`src/rtl/clock_phase_gen.sv`:
```
// Multi-channel phase clock generator: a shared phase counter drives CHANNELS
// registered phase outputs with programmable rise/fall positions. New
// positions are staged in shadow registers and take effect at period wrap.
module clock_phase_gen #(
  parameter int PERIOD   = 80,
  parameter int CHANNELS = 3,
  parameter int CW       = $clog2(PERIOD)
) (
  input  logic                CLOCK_50,
  input  logic                RESET_N,
  input  logic                run,
  input  logic                step,
  input  logic                cfg_we,
  input  logic [2:0]          cfg_ch,
  input  logic [CW-1:0]       cfg_rise,
  input  logic [CW-1:0]       cfg_fall,
  output logic                cfg_err,
  output logic [CHANNELS-1:0] phi,
  output logic [CHANNELS-1:0] rise_stb,
  output logic [CHANNELS-1:0] fall_stb,
  output logic                period_stb,
  output logic                busy
);

  localparam logic [CW-1:0] LAST = CW'(PERIOD - 1);
  localparam logic [CW-1:0] HALF = CW'(PERIOD / 2);

  typedef enum logic [1:0] {
    IDLE = 2'd0,
    RUN  = 2'd1,
    STEP = 2'd2
  } state_t;

  state_t        state;
  state_t        state_nxt;
  logic [CW-1:0] cnt;
  logic          at_last;
  logic          wrap;
  logic          cfg_ok;
  logic          cfg_acc;

  logic [CW-1:0] sh_rise  [CHANNELS];
  logic [CW-1:0] sh_fall  [CHANNELS];
  logic [CW-1:0] act_rise [CHANNELS];
  logic [CW-1:0] act_fall [CHANNELS];

  assign at_last = (cnt == LAST);
  assign wrap    = busy && at_last;

  // A write is only taken when it targets an existing channel with in-range positions
  assign cfg_ok  = (int'(cfg_ch) < CHANNELS) &&
                   (int'(cfg_rise) < PERIOD) &&
                   (int'(cfg_fall) < PERIOD);
  assign cfg_acc = cfg_we && cfg_ok;

  // State register
  always_ff @(posedge CLOCK_50 or negedge RESET_N) begin
    if (!RESET_N) state <= IDLE;
    else          state <= state_nxt;
  end

  // Next state and busy; leaving RUN/STEP only happens at the wrap cycle
  always_comb begin
    state_nxt = state;
    busy      = 1'b0;
    case (state)
      IDLE: begin
        if (run)       state_nxt = RUN;
        else if (step) state_nxt = STEP;
      end
      RUN: begin
        busy = 1'b1;
        if (at_last && !run) state_nxt = IDLE;
      end
      STEP: begin
        busy = 1'b1;
        if (at_last) state_nxt = run ? RUN : IDLE;
      end
      default: state_nxt = IDLE;
    endcase
  end

  // Phase counter advances only while busy and wraps at PERIOD-1
  always_ff @(posedge CLOCK_50 or negedge RESET_N) begin
    if (!RESET_N)  cnt <= '0;
    else if (busy) cnt <= at_last ? '0 : cnt + CW'(1);
  end

  // Shadow/active position registers and rejected-write flag
  always_ff @(posedge CLOCK_50 or negedge RESET_N) begin
    if (!RESET_N) begin
      cfg_err <= 1'b0;
      for (int i = 0; i < CHANNELS; i++) begin
        sh_rise[i]  <= '0;
        sh_fall[i]  <= HALF;
        act_rise[i] <= '0;
        act_fall[i] <= HALF;
      end
    end else begin
      cfg_err <= cfg_we && !cfg_ok;
      for (int i = 0; i < CHANNELS; i++) begin
        if (cfg_acc && (cfg_ch == 3'(i))) begin
          sh_rise[i] <= cfg_rise;
          sh_fall[i] <= cfg_fall;
        end
        // Active copy uses the pre-edge shadow, so a write at wrap waits one period
        if (!busy || wrap) begin
          act_rise[i] <= sh_rise[i];
          act_fall[i] <= sh_fall[i];
        end
      end
    end
  end

  // Phase outputs and strobes; phi freezes and strobes stay low while idle
  always_ff @(posedge CLOCK_50 or negedge RESET_N) begin
    if (!RESET_N) begin
      phi        <= '0;
      rise_stb   <= '0;
      fall_stb   <= '0;
      period_stb <= 1'b0;
    end else begin
      rise_stb   <= '0;
      fall_stb   <= '0;
      period_stb <= wrap;
      if (busy) begin
        for (int i = 0; i < CHANNELS; i++) begin
          if (act_rise[i] == act_fall[i]) begin
            phi[i] <= 1'b0;
          end else if (cnt == act_rise[i]) begin
            phi[i]      <= 1'b1;
            rise_stb[i] <= !phi[i];
          end else if (cnt == act_fall[i]) begin
            phi[i]      <= 1'b0;
            fall_stb[i] <= phi[i];
          end
        end
      end
    end
  end

endmodule

```
`config.mk`:
```
export PLATFORM = asap7
export DESIGN_NAME = clock_phase_gen
export DESIGN_NICKNAME = d
export VERILOG_FILES = /design/src/rtl/clock_phase_gen.sv
export SDC_FILE = /design/constraint.sdc
export NUM_CORES = 1
export LEC_CHECK = 0
export CORE_MARGIN = 1.5
export CORE_UTILIZATION = 65
export CORNER = TC
export CTS_BUF_LIST = BUFx8_ASAP7_75t_R
export DETAILED_ROUTE_END_ITERATION = 10
export DONT_BUFFER_PORTS = 1
export PLACE_DENSITY = 0.83
export SYNTH_ARGS = -nofsm -noshare
export SYNTH_HDL_FRONTEND = slang
export SYNTH_SLANG_ARGS = --single-unit
```
`constraint.sdc`:
```
# times in ps, capacitances in fF
create_clock -name CLOCK_50 -period 420 [get_ports CLOCK_50]
set_input_delay 126 -clock CLOCK_50 [delete_from_list [all_inputs] [get_ports CLOCK_50]]
set_output_delay 126 -clock CLOCK_50 [all_outputs]
set_load 2 [all_outputs]
```
After elaboration in Yosys (flattened, before gate mapping)

Index checks and enable logic that the tools add are counted.

Memories kept: 0
Latch bits: 0
Word-level logic and storage cells: 102
Output and inout port bits: 12
RAM bits: 0
Flip-flop bits (word level): 104
Input bits: 22
ROM bits: 0

Reduce and logical (&&, ||, !) cells: 26
Div/mod/pow operators: 0
$add $sub $neg: 1
Shift-type cells: 0
Magnitude comparators: 3
Mux-type cells: 34
Multipliers: 0
Equal/unequal tests: 17
Bitwise operators: 0

Operators by type and width:

| kind                  | number |
|---|---|
| $eq A7 B7 Y1          | 9 |
| $mux W1               | 26 |
| $lt A7 B7 Y1 const B  | 2 |
| $logic_and A1 B1 Y1   | 9 |
| $reduce_bool A3 Y1    | 3 |
| $mux W2               | 4 |
| $add A7 B1 Y7 const B | 1 |
| $eq A7 B7 Y1 const B  | 1 |
| $mux W7               | 1 |
| $logic_not A1 Y1      | 6 |
| $mux W3               | 2 |
| $pmux W2 S3           | 1 |
| $reduce_and A2 Y1     | 3 |
| $ne A2 B2 Y1 const B  | 2 |
| $eq A3 B1 Y1 const B  | 1 |
| $eq A3 B2 Y1 const B  | 1 |
| $logic_not A3 Y1      | 1 |
| $lt A3 B2 Y1 const B  | 1 |
| $ne A3 B3 Y1 const B  | 1 |
| $reduce_and A3 Y1     | 1 |
| $eq A2 B1 Y1 const B  | 1 |
| $eq A2 B2 Y1 const B  | 1 |
| $logic_not A2 Y1      | 1 |
| $reduce_or A2 Y1      | 1 |
| $logic_or A1 B1 Y1    | 1 |

Longest topological paths before layout

Gate-level depths: netlist of the first run.

Depth in word-level cells: 5
Depth in mapped cells: 8
Mapped depth without buffers: 5

Worst setup path before layout of the first run

OpenSTA, ideal clock, no wires.

Path type: input to register
From: input port cfg_rise[5]
To: register sh_fall[14] (netlist bit)
Stages: 7
Setup time: 18.8 ps
Path slack: 80.4 ps
Data required time: 401.2 ps
Buffers on the path: 2
Data arrival time: 320.8 ps
Path through: OA21x2 -> OR4x1 -> OR4x1 -> BUFx6f -> BUFx6f -> NAND2x1 -> OA21x2

Longest elaborated chain between the ends: 5

Ends and longest elaborated chain:

| what                           | line | source |
|---|---|---|
| start: declaration             | 15   | `input logic [CW-1:0] cfg_rise,` |
| $lt A7 B7 Y1                   | 52   | `(int'(cfg_rise) < PERIOD) &&` |
| $logic_and A1 B1 Y1            | 51   | `assign cfg_ok = (int'(cfg_ch) < CHANNELS) &&` |
| $logic_and A1 B1 Y1            | 52   |  |
| $logic_and A1 B1 Y1            | 54   | `assign cfg_acc = cfg_we && cfg_ok;` |
| $logic_and A1 B1 Y1            | 102  | `if (cfg_acc && (cfg_ch == 3'(i))) begin` |
| end signal: indexed assignment | 104  | `sh_fall[i] <= cfg_fall;` |
| end: declaration               | 43   | `logic [CW-1:0] sh_fall [CHANNELS];` |

Every way passes these cells.
A chain may end at the register's enable or synchronous reset.

Final worst setup path of the first run

From: register state[1]
To: output port busy

Longest elaborated chain between the ends: 3
Elaborated cells on any way between the ends: 4
Those cells by class: 2 x eq/ne; 1 x mux; 1 x reduce/logical

Ends and longest elaborated chain:

| what                                                | line | source |
|---|---|---|
| start: declaration                                  | 34   | `state_t state;` |
| start signal: assignment                            | 59   | `else state <= state_nxt;` |
| $eq A2 B2 Y1 / $eq A2 B1 Y1 (equally long branches) | 66   | `case (state)` |
| $reduce_or A2 Y1 (no line) (*)                      | --   |  |
| $mux W1 (*)                                         | 66   |  |
| end: declaration                                    | 22   | `output logic busy` |

Every way passes the cells marked *; elsewhere a longest branch is shown, timed or not.

==> summary.txt, run 1 <==
Routing
  – Violation count after the first detailed-route iteration: 92
  – M2 wire length: approximately 460 µm
  – # DRC: 0
  – TritonRoute pass-1 iters: 2
  – M4 WL post-DR: approximately 160 µm
  – Post-route ant nets: 0
  – DR vias: 4385
  – Vias/cell: 6.862
  – Final wirelength: 1.290 mm
  – M3 wire length: 645 µm
  – DR WL/cell: 2.019 µm

Power
  – Leakage: 56.30 nW
  – Clock share of power: 0.144
  – Combinational Power Share: 0.481
  – Power Dens Cells: 16300 nW/µm²
  – Sw frac: 0.3608
  – Sequential share of power: 0.375
  – Cell-internal power: 0.8838 mW
  – Switching power: between 0.4 and 0.5 mW
  – Max VDD drop: 15650 µV

Die
  – DIE WIDTH: 13.85 µm
  – Initial Util: 0.6729
  – Full die area: 191.8 µm²
  – Boundary Pins: 34
  – Core ar.: 113.7 µm²
  – Die height: around 14 µm
  – FP Rows: 39

Place
  – Post-detail-place hpwl: 928.4 µm
  – Global placer's final weighted congestion: 0.5662
  – Pre-CTS setup slack: 75.78 ps
  – Dpl cells: 623
  – Area post-placement: just over 80 µm²
  – Port buffer count: 0

Synthesis
  – Most frequent cell after synthesis: DFFASRHQNx1
  – Post-synthesis sequential area ratio: 0.5151
  – Syn. warnings: 1
  – Synth Register Bits: about 100
  – Commonest cells post-synth: DFFASRHQNx1 (104), AND2x2 (45), XNOR2x2 (45), AOI21x1 (41), OA21x2 (36)
  – Main area contributors after synthesis: DFFASRHQNx1 (52%), XNOR2x2 (9.4%), AOI21x1 (6.2%)
  – Yosys top cell area share: 0.5151
  – Ys async rst share: 1.000
  – Avg Synthesized Cell Area: 0.1682 µm²
  – Mapped Cells: 455
  – Mapped cell area: 76.53 µm²
  – Synth area leader: DFFASRHQNx1
  – Synth unique cells: 26
  – Prevailing post-synth register cell: DFFASRHQNx1

Clock tree
  – CTS Hold Bufs: 0
  – Clock latency on the worst-skew pair: 57 ps
  – CTS Buf Count: 9
  – Root Driver: BUFx8
  – CTS resizes: 0
  – Clock buffer depth: 2
  – Htree depth: 3
  – Clock sink total: 104
  – Post-CTS setup buffers: 0
  – Reg clk slew, reported paths: between 15 and 20 ps
  – TritonCTS clock tree: built

Critical path
  – Crit path kind: reg2out
  – Crit path max fanout: 10
  – FF-to-FF setup slack: 94 ps
  – Worst Setup EP: busy
  – Worst R2R Path Depth: 6
  – Worst r2r dst: state[0]
  – Reg2reg start: state[1]
  – Worst EP required: 294 ps
  – Critical Path End Type: primary output
  – WP data arrival: 218 ps
  – CP Launch Type: flip-flop
  – Crit path from: state[1]

Cells and area
  – Nets: 578
  – Final std cells w/o fill: around 640
  – Antenna cell count: 0
  – Layout cell share with drive strength beyond 1: 0.3262
  – Core Util, Final: 0.7459
  – Synth-to-layout area growth: 10.84%
  – Design area: between 80 and 90 µm²

GRT
  – Gr ovfl total: 0
  – Vias in the first global route: 3981
  – First-pass GRT wire length: 2.046 mm
  – Largest net degree at the start of global routing: approximately 110
  – Total Routing Usage GR: 0.08352

STA
  – Pin slew with the least headroom to its limit: about 160 ps
  – Clock Skew: 3.929 ps
  – Final setup viols: 0
  – Max_slew headroom: 0.5132
  – RSZ-0062 raised after global routing: no
  – Fin crit period: 343.7 ps
  – Worst setup margin: 76.27 ps
  – Fmax achieved: 2909 MHz
  – Total negative slack: 0 ps
  – Final Hold Viols: 0
  – Final number of max-transition violations: 0
  – Final period utilization: 0.8184

Job
  – MaxCap Viol Count: 0

Hold path
  – Worst Hold Class: in2async

Run status
  – Status: finished clean
==> logic make-up (layout without fill, tap and decap cells) <==
| logic type | after synthesis | after routing | synth area share |
|---|---|---|---|
| XOR/XNOR | 69 | 69 | 0.1446 |
| flip-flops | 104 | 104 | 0.5151 |
| AO/OA/AOI/OAI | 101 | 101 | 0.1406 |
| buffers and inverters | 48 | 51 | 0.04210 |
| other | 1 | 104 | 0.0005715 |
| AND/OR/NAND/NOR | 132 | 132 | 0.1570 |
==> power by group through the flow <==
stage                     registers (mW)  logic (mW)  clock network, mW
final                              0.519       0.665              0.199
after global routing               0.525       0.694              0.209
after CTS                          0.518       0.666              0.199
after detailed placement           0.526       0.665                  0
after global placement             0.523       0.653                  0
after floorplan                    0.505       0.634                  0
==> how the worst min path moves through the flow <==
stage / startpoint / end / slack (ps)
2_1_floorplan: phi[1] / phi[1] / 55
3_3_place_gp: phi[1] / phi[1] / 57
3_5_place_dp: phi[1] / phi[1] / 57
4_1_cts: RESET_N / act_rise[18] / 45
5_1_grt: RESET_N / act_fall[18] / 42
6_report: RESET_N / sh_fall[17] / 45
==> flip-flops by register name, summed over array words and instances, names as in the netlist <==
register and count:
act_fall 21, phi 3, cfg_err 1, cnt 7, rise_stb 3, state 2, sh_rise 21, sh_fall 21
fall_stb 3, act_rise 21, period_stb 1
==> critical path, stage by stage (launching register included) <==
cell and delay, ps:
DFFASRHQNx1 70, XNOR2x2 55, INVx2 33
==> final cells by class <==
| cell class | instances | area, µm² |
|---|---|---|
| inverters | 24 | 1.064 |
| tie cells | 104 | 4.549 |
| clock inverters | 5 | 0.6707 |
| repair buffers | 11 | 1.079 |
| clock buffers | 11 | 1.925 |
| well taps | 78 | 2.274 |
| flip-flops and latches | 104 | 39.42 |
| fillers | 532 | 28.90 |
| multi-input cells | 302 | 33.84 |
==> metal layers <==
layer,track usage,up-vias,part of all wire
M7,0,-,0
M6,0,0,0
M5,0.02253,0,0.019
M4,0.03557,22,0.12
M3,0.1637,281,0.50
M2,0.1903,2499,0.36
M1,-,1583,-
==> cells in the final DEF, fill, tap and decap left out, drive strengths merged, types with 22 or more instances in the layout <==
cell,count
INV,28
NAND2,30
BUF,22
AOI21,41
OA21,36
AND2,45
XOR2,24
DFFASRHQN,104
TIEHI,104
XNOR2,45
==> metrics by stage <==
stage | hold WS, ps | power (mW)
after floorplan | 54.93 | 1.139
after global routing | 41.74 | 1.428
after global placement | 56.63 | 1.176
after CTS | 44.65 | 1.384
final | 45.20 | 1.383
after detailed placement | 57.24 | 1.190
Note: power is estimated with default switching activity, not from simulation.
==> run 2, diff against run 1 <==
- clock period: 420 -> 320 ps (I/O delays scaled with it)
==> summary.txt, run 2 (synthesized netlist as in run 1, its figures left out) <==
STA
  – Final number of max-transition violations: 0
  – Clock Skew: about 5.2 ps
  – Final setup viols: 0
  – Total negative slack: 0 ps
  – Max_slew headroom: 0.5908
  – Fmax achieved: roughly 3200 MHz
  – Fin crit period: 310.1 ps
  – Pin slew with the least headroom to its limit: 131.0 ps
  – RSZ-0062 raised after global routing: no
  – Final period utilization: 0.9691
  – Final Hold Viols: 0

GRT
  – Total Routing Usage GR: 0.08653
  – Vias in the first global route: approximately 4100
  – Gr ovfl total: 0
  – First-pass GRT wire length: ~2.1 mm
  – Largest net degree at the start of global routing: approximately 110

Power
  – Sw frac: 0.3662
  – Sequential share of power: 0.378
  – Switching power: 0.6754 mW
  – Power Dens Cells: 21560 nW/µm²
  – Clock share of power: 0.137
  – Combinational Power Share: 0.485
  – Cell-internal power: 1.169 mW
  – Leakage: 57.73 nW
  – Max VDD drop: around 12000 µV

Routing
  – Final wirelength: 1.339 mm
  – Violation count after the first detailed-route iteration: between 100 and 150
  – Vias/cell: approximately 7
  – # DRC: 0
  – Post-route ant nets: 0
  – DR WL/cell: 2.076 µm
  – DR vias: 4470
  – TritonRoute pass-1 iters: 4

Clock tree
  – Clock latency on the worst-skew pair: 59 ps
  – Htree depth: 3
  – CTS Buf Count: 9
  – Clock sink total: between 100 and 150
  – Root Driver: BUFx8
  – Clock buffer depth: 2
  – CTS Hold Bufs: 0
  – TritonCTS clock tree: built
  – Reg clk slew, reported paths: between 20 and 25 ps

Cells and area
  – Multi-input logic area: approximately 34 µm²
  – Layout cell share with drive strength beyond 1: 0.3316
  – Most frequent cells in the layout: DFFASRHQNx1 (104), TIEHIx1 (104), XNOR2x2 (45), AND2x2 (45), AOI21x1 (41)
  – Antenna cell count: 0
  – Nets: 584
  – Synth-to-layout area growth: 11.77%
  – Fillers: about 540
  – Reg area: 39.42 µm²
  – Design area: 85.54 µm²

Die
  – Die height: 13.85 µm
  – Boundary Pins: 34
  – Core ar.: approximately 110 µm²
  – Full die area: 191.8 µm²
  – Initial Util: 0.6729
  – FP Rows: 39
  – DIE WIDTH: around 14 µm

Run status
  – Status: finished clean

Critical path
  – Worst EP required: 224 ps
  – Critical Path End Type: primary output
  – CP Launch Type: flip-flop
  – WP data arrival: 214 ps
  – Crit path kind: reg2out
  – Crit path max fanout: 10

Place
  – Post-detail-place hpwl: 1.006 mm
  – Area post-placement: just over 80 µm²
  – Port buffer count: 0
  – Global placer's final weighted congestion: 0.5603

Job
  – MaxCap Viol Count: 0

Hold path
  – Worst Hold Class: in2async
-- run 2: cell types whose count changed in the layout (fill, tap and decap cells not counted), moves of 2 or more --
cell    delta
INVx2      -2
BUFx6f     +5
BUFx8      -2
INVx6      +2
-- run 2: metal layers --
| metal | up-vias | wire (µm) | track usage |
|---|---|---|---|
| M7 | - | 0 | 0 |
| M2 | 2596 | 483 | 0.1936 |
| M4 | 18 | 143 | 0.03963 |
| M6 | 0 | 0 | 0 |
| M3 | 261 | 691 | 0.1748 |
| M5 | 0 | 20 | 0.01711 |
| M1 | 1595 | - | - |
-- run 2: repair_timing --
item | CTS | global route
setup endpoints to repair | 0 | 1
endpoints found under the hold margin | 0 | 0
setup buffers | 0 | 0
gates resized for setup | 0 | 1
-- run 2: final timing paths --
check	from	cells past startpoint	endpoint	slack (ps)
max	state[1]	2	busy	10
min	RESET_N	0	sh_rise[17]	14
max reg2reg	cnt[0]	5	fall_stb[2]	33
min reg2reg	phi[2]	1	phi[2]	57
max in group asynchronous	RESET_N	0	act_fall[12]	227
min in group CLOCK_50	cfg_fall[5]	1	sh_fall[12]	40
-- run 2: metrics by stage --
| stage | hold slack, ps | utilization | power, mW | setup WS, ps | std cells |
|---|---|---|---|---|---|
| CTS | 14.24 | 0.7521 | 1.839 | 4.677 | 645 |
| floorplan | 54.93 | - | 1.495 | 10.40 | 558 |
| global placement | 56.59 | 0.7303 | 1.574 | 16.64 | 629 |
| finish | 14.01 | 0.7522 | 1.844 | 9.886 | 645 |
| detailed placement | 57.05 | 0.7303 | 1.594 | 12.59 | 629 |
| global route | 12.52 | 0.7522 | 1.898 | 3.182 | 645 |
-- run 2: layout make-up --
cell class                      instances  share of cell area
Clock buffer                            9             0.01841
Sequential cell                       104              0.4609
Timing Repair Buffer                   17             0.02216
Inverter                               24             0.01261
Clock inverter                          7             0.01057
Tap cell                               78             0.02659
Multi-Input combinational cell        302              0.3956
Tie cell                              104             0.05318
-- run 2: worst max-delay path: stages, from the launching register on --
cell         delay (ps)
DFFASRHQNx1          71
XNOR2x2              56
INVx3                28
-- run 2: power groups by stage --
stage	registers, mW	logic [mW]	clock network (mW)
3_3_place_gp	0.703	0.871	0
4_1_cts	0.696	0.890	0.253
2_1_floorplan	0.663	0.833	0
5_1_grt	0.705	0.928	0.264
3_5_place_dp	0.706	0.888	0
6_report	0.697	0.894	0.254
==> run 3, diff against run 2 <==
- ABC_AREA: not set -> 1
==> summary.txt, run 3 <==
Place
  – Post-detail-place hpwl: 1.055 mm
  – Dpl cells: 713
  – Pre-CTS setup slack: 22.40 ps
  – Global placer's final weighted congestion: 0.5532
  – Port buffer count: 0

Critical path
  – Worst R2R Path Depth: 6
  – Worst EP required: 355 ps
  – Crit path max fanout: 40
  – Critical Path End Type: flip-flop
  – CP Cell Sequence: XOR2x2 > INVx5 > AO21x2 > BUFx10 > AND2x4 > AOI21x1
  – FF-to-FF setup slack: 7 ps
  – Largest stage delay, worst path: 73 ps
  – WP data arrival: 348 ps
  – CP max stage cell: DFFASRHQNx1
  – Crit path kind: reg2reg
  – CP top delay family: flip-flops
  – WP buf/inv: 2
  – CP Launch Type: flip-flop
  – WP depth: 6

STA
  – Clock Skew: 3.981 ps
  – Final Hold Viols: 0
  – Fin crit period: approximately 310 ps
  – Final number of max-transition violations: 0
  – Worst Hold Slack: 15.13 ps
  – RSZ-0062 raised after global routing: no
  – Fmax achieved: 3198 MHz
  – Total negative slack: 0 ps
  – Pin slew with the least headroom to its limit: 124.9 ps
  – Final period utilization: 0.9773
  – Max_slew headroom: 0.6097
  – Final setup viols: 0
  – Worst setup margin: 7.278 ps

Clock tree
  – CTS Buf Count: 9
  – Htree depth: 3
  – Root Driver: BUFx8
  – CTS resizes: 0
  – TritonCTS clock tree: built
  – Clock latency on the worst-skew pair: about 56 ps
  – Clock sink total: 104
  – Reg clk slew, reported paths: around 19 ps
  – CTS Hold Bufs: 0
  – Clock buffer depth: 2
  – Post-CTS setup buffers: 0

Routing
  – Vias/cell: 6.691
  – Violation count after the first detailed-route iteration: 122
  – Final wirelength: 1.401 mm
  – Post-route ant nets: 0
  – DR WL/cell: 1.927 µm
  – # DRC: 0
  – TritonRoute pass-1 iters: 2
  – DR vias: 4864

Die
  – Core ar.: 130.4 µm²
  – DIE WIDTH: 14.56 µm
  – Boundary Pins: 34
  – Die height: 14.56 µm
  – Initial Util: 0.6664
  – FP Rows: 42
  – Full die area: ~210 µm²

Cells and area
  – Antenna cell count: 0
  – Synth-to-layout area growth: 8.185%
  – Core Util, Final: 0.7210
  – Nets: ~660
  – Layout cell share with drive strength beyond 1: 0.2753
  – Final std cells w/o fill: 727
  – Most frequent cells in the layout: DFFASRHQNx1 (104), TIEHIx1 (104), NOR2x1 (76)

GRT
  – Vias in the first global route: 4514
  – M3 Resource Use GR: 0.1728
  – First-pass GRT wire length: 2.290 mm
  – Total Routing Usage GR: 0.08450
  – GR Util M4: 0.02916
  – Global route hottest layer: M2
  – M2 usage: 0.1878
  – Largest net degree at the start of global routing: 105
  – Gr ovfl total: 0

Synthesis
  – Synth Register Bits: 104
  – Ys async rst share: 1.000
  – Avg Synthesized Cell Area: 0.1607 µm²
  – Synth area leader: DFFASRHQNx1
  – Mapped Cells: ~540
  – Main area contributors after synthesis: DFFASRHQNx1 (45%), NOR2x1 (7.6%), XNOR2x2 (6.8%)
  – Synth unique cells: 28
  – Commonest cells post-synth: DFFASRHQNx1 (104), NOR2x1 (76), AOI21x1 (47), AND2x4 (40), INVx1 (39)
  – Yosys top cell area share: 0.4535
  – Most frequent cell after synthesis: DFFASRHQNx1
  – Prevailing post-synth register cell: DFFASRHQNx1
  – Post-synthesis sequential area ratio: 0.4535
  – Syn. warnings: 1
  – Mapped cell area: 86.93 µm²

Hold path
  – Worst Hold Class: in2async

Power
  – Power Dens Cells: 7447 nW/µm²
  – Leakage: 78.30 nW
  – Max VDD drop: 4007 µV

Run status
  – Status: finished clean

Job
  – MaxCap Viol Count: 0
==> run 3: worst register-to-register path: stages, from the launching register on <==
cell,delay [ps]
DFFASRHQNx1,73
XOR2x2,50
INVx5,16
AO21x2,44
BUFx10,42
AND2x4,56
AOI21x1,12
==> run 3: cells by family after synthesis <==
logic type | synth area share
and+or+nand+nor | 0.2320
AOI/OAI and AO/OA | 0.1243
DFF | 0.4535
xor gates and xnor gates | 0.1292
other | 0.0005032
buffers and inverters | 0.06055
==> run 3: final timing paths <==
kind	from	end
worst max-delay path	state[0]	act_fall[6]
worst min-delay path	RESET_N	phi[1]
max in group asynchronous	RESET_N	sh_fall[17]
worst max register to register	state[0]	act_fall[6]
min in group CLOCK_50	cfg_we	cfg_err
worst min register to register	phi[0]	phi[0]
==> run 3: routing by layer <==
| metal | share of wire | wire length [µm] | vias to the layer above |
|---|---|---|---|
| M1 | - | - | 1801 |
| M2 | 0.36 | 500 | 2744 |
| M3 | 0.51 | 718 | 302 |
| M4 | 0.11 | 158 | 17 |
| M5 | 0.017 | 24 | 0 |
| M6 | 0 | 0 | 0 |
| M7 | 0 | 0 | - |
==> run 3: layout make-up <==
type / count / area [µm²]
inverter: 41 / 1.895
clock buffer: 10 / 1.750
timing repair buffer: 14 / 1.400
tap: 84 / 2.449
tie: 104 / 4.549
fill: 622 / 36.39
clock inverter: 4 / 0.3791
sequential: 104 / 39.42
multi-input combinational: 366 / 42.19
==> run 3: where the power goes <==
part,leakage (nW),switching (mW),total [mW],internal (mW)
registers,16.9,0.0369,0.363,0.326
clock network,2.85,0.131,0.245,0.114
logic,58.5,0.0416,0.0930,0.0513
==> run 3: stage by stage <==
step / cell area [µm²] / power [mW]
finish: 94.04 / 0.7003
global route: 94.04 / 0.7193
CTS: 94.04 / 0.7002
detailed placement: 91.91 / 0.4613
global placement: 91.91 / 0.4595
floorplan: 91.43 / 0.4485
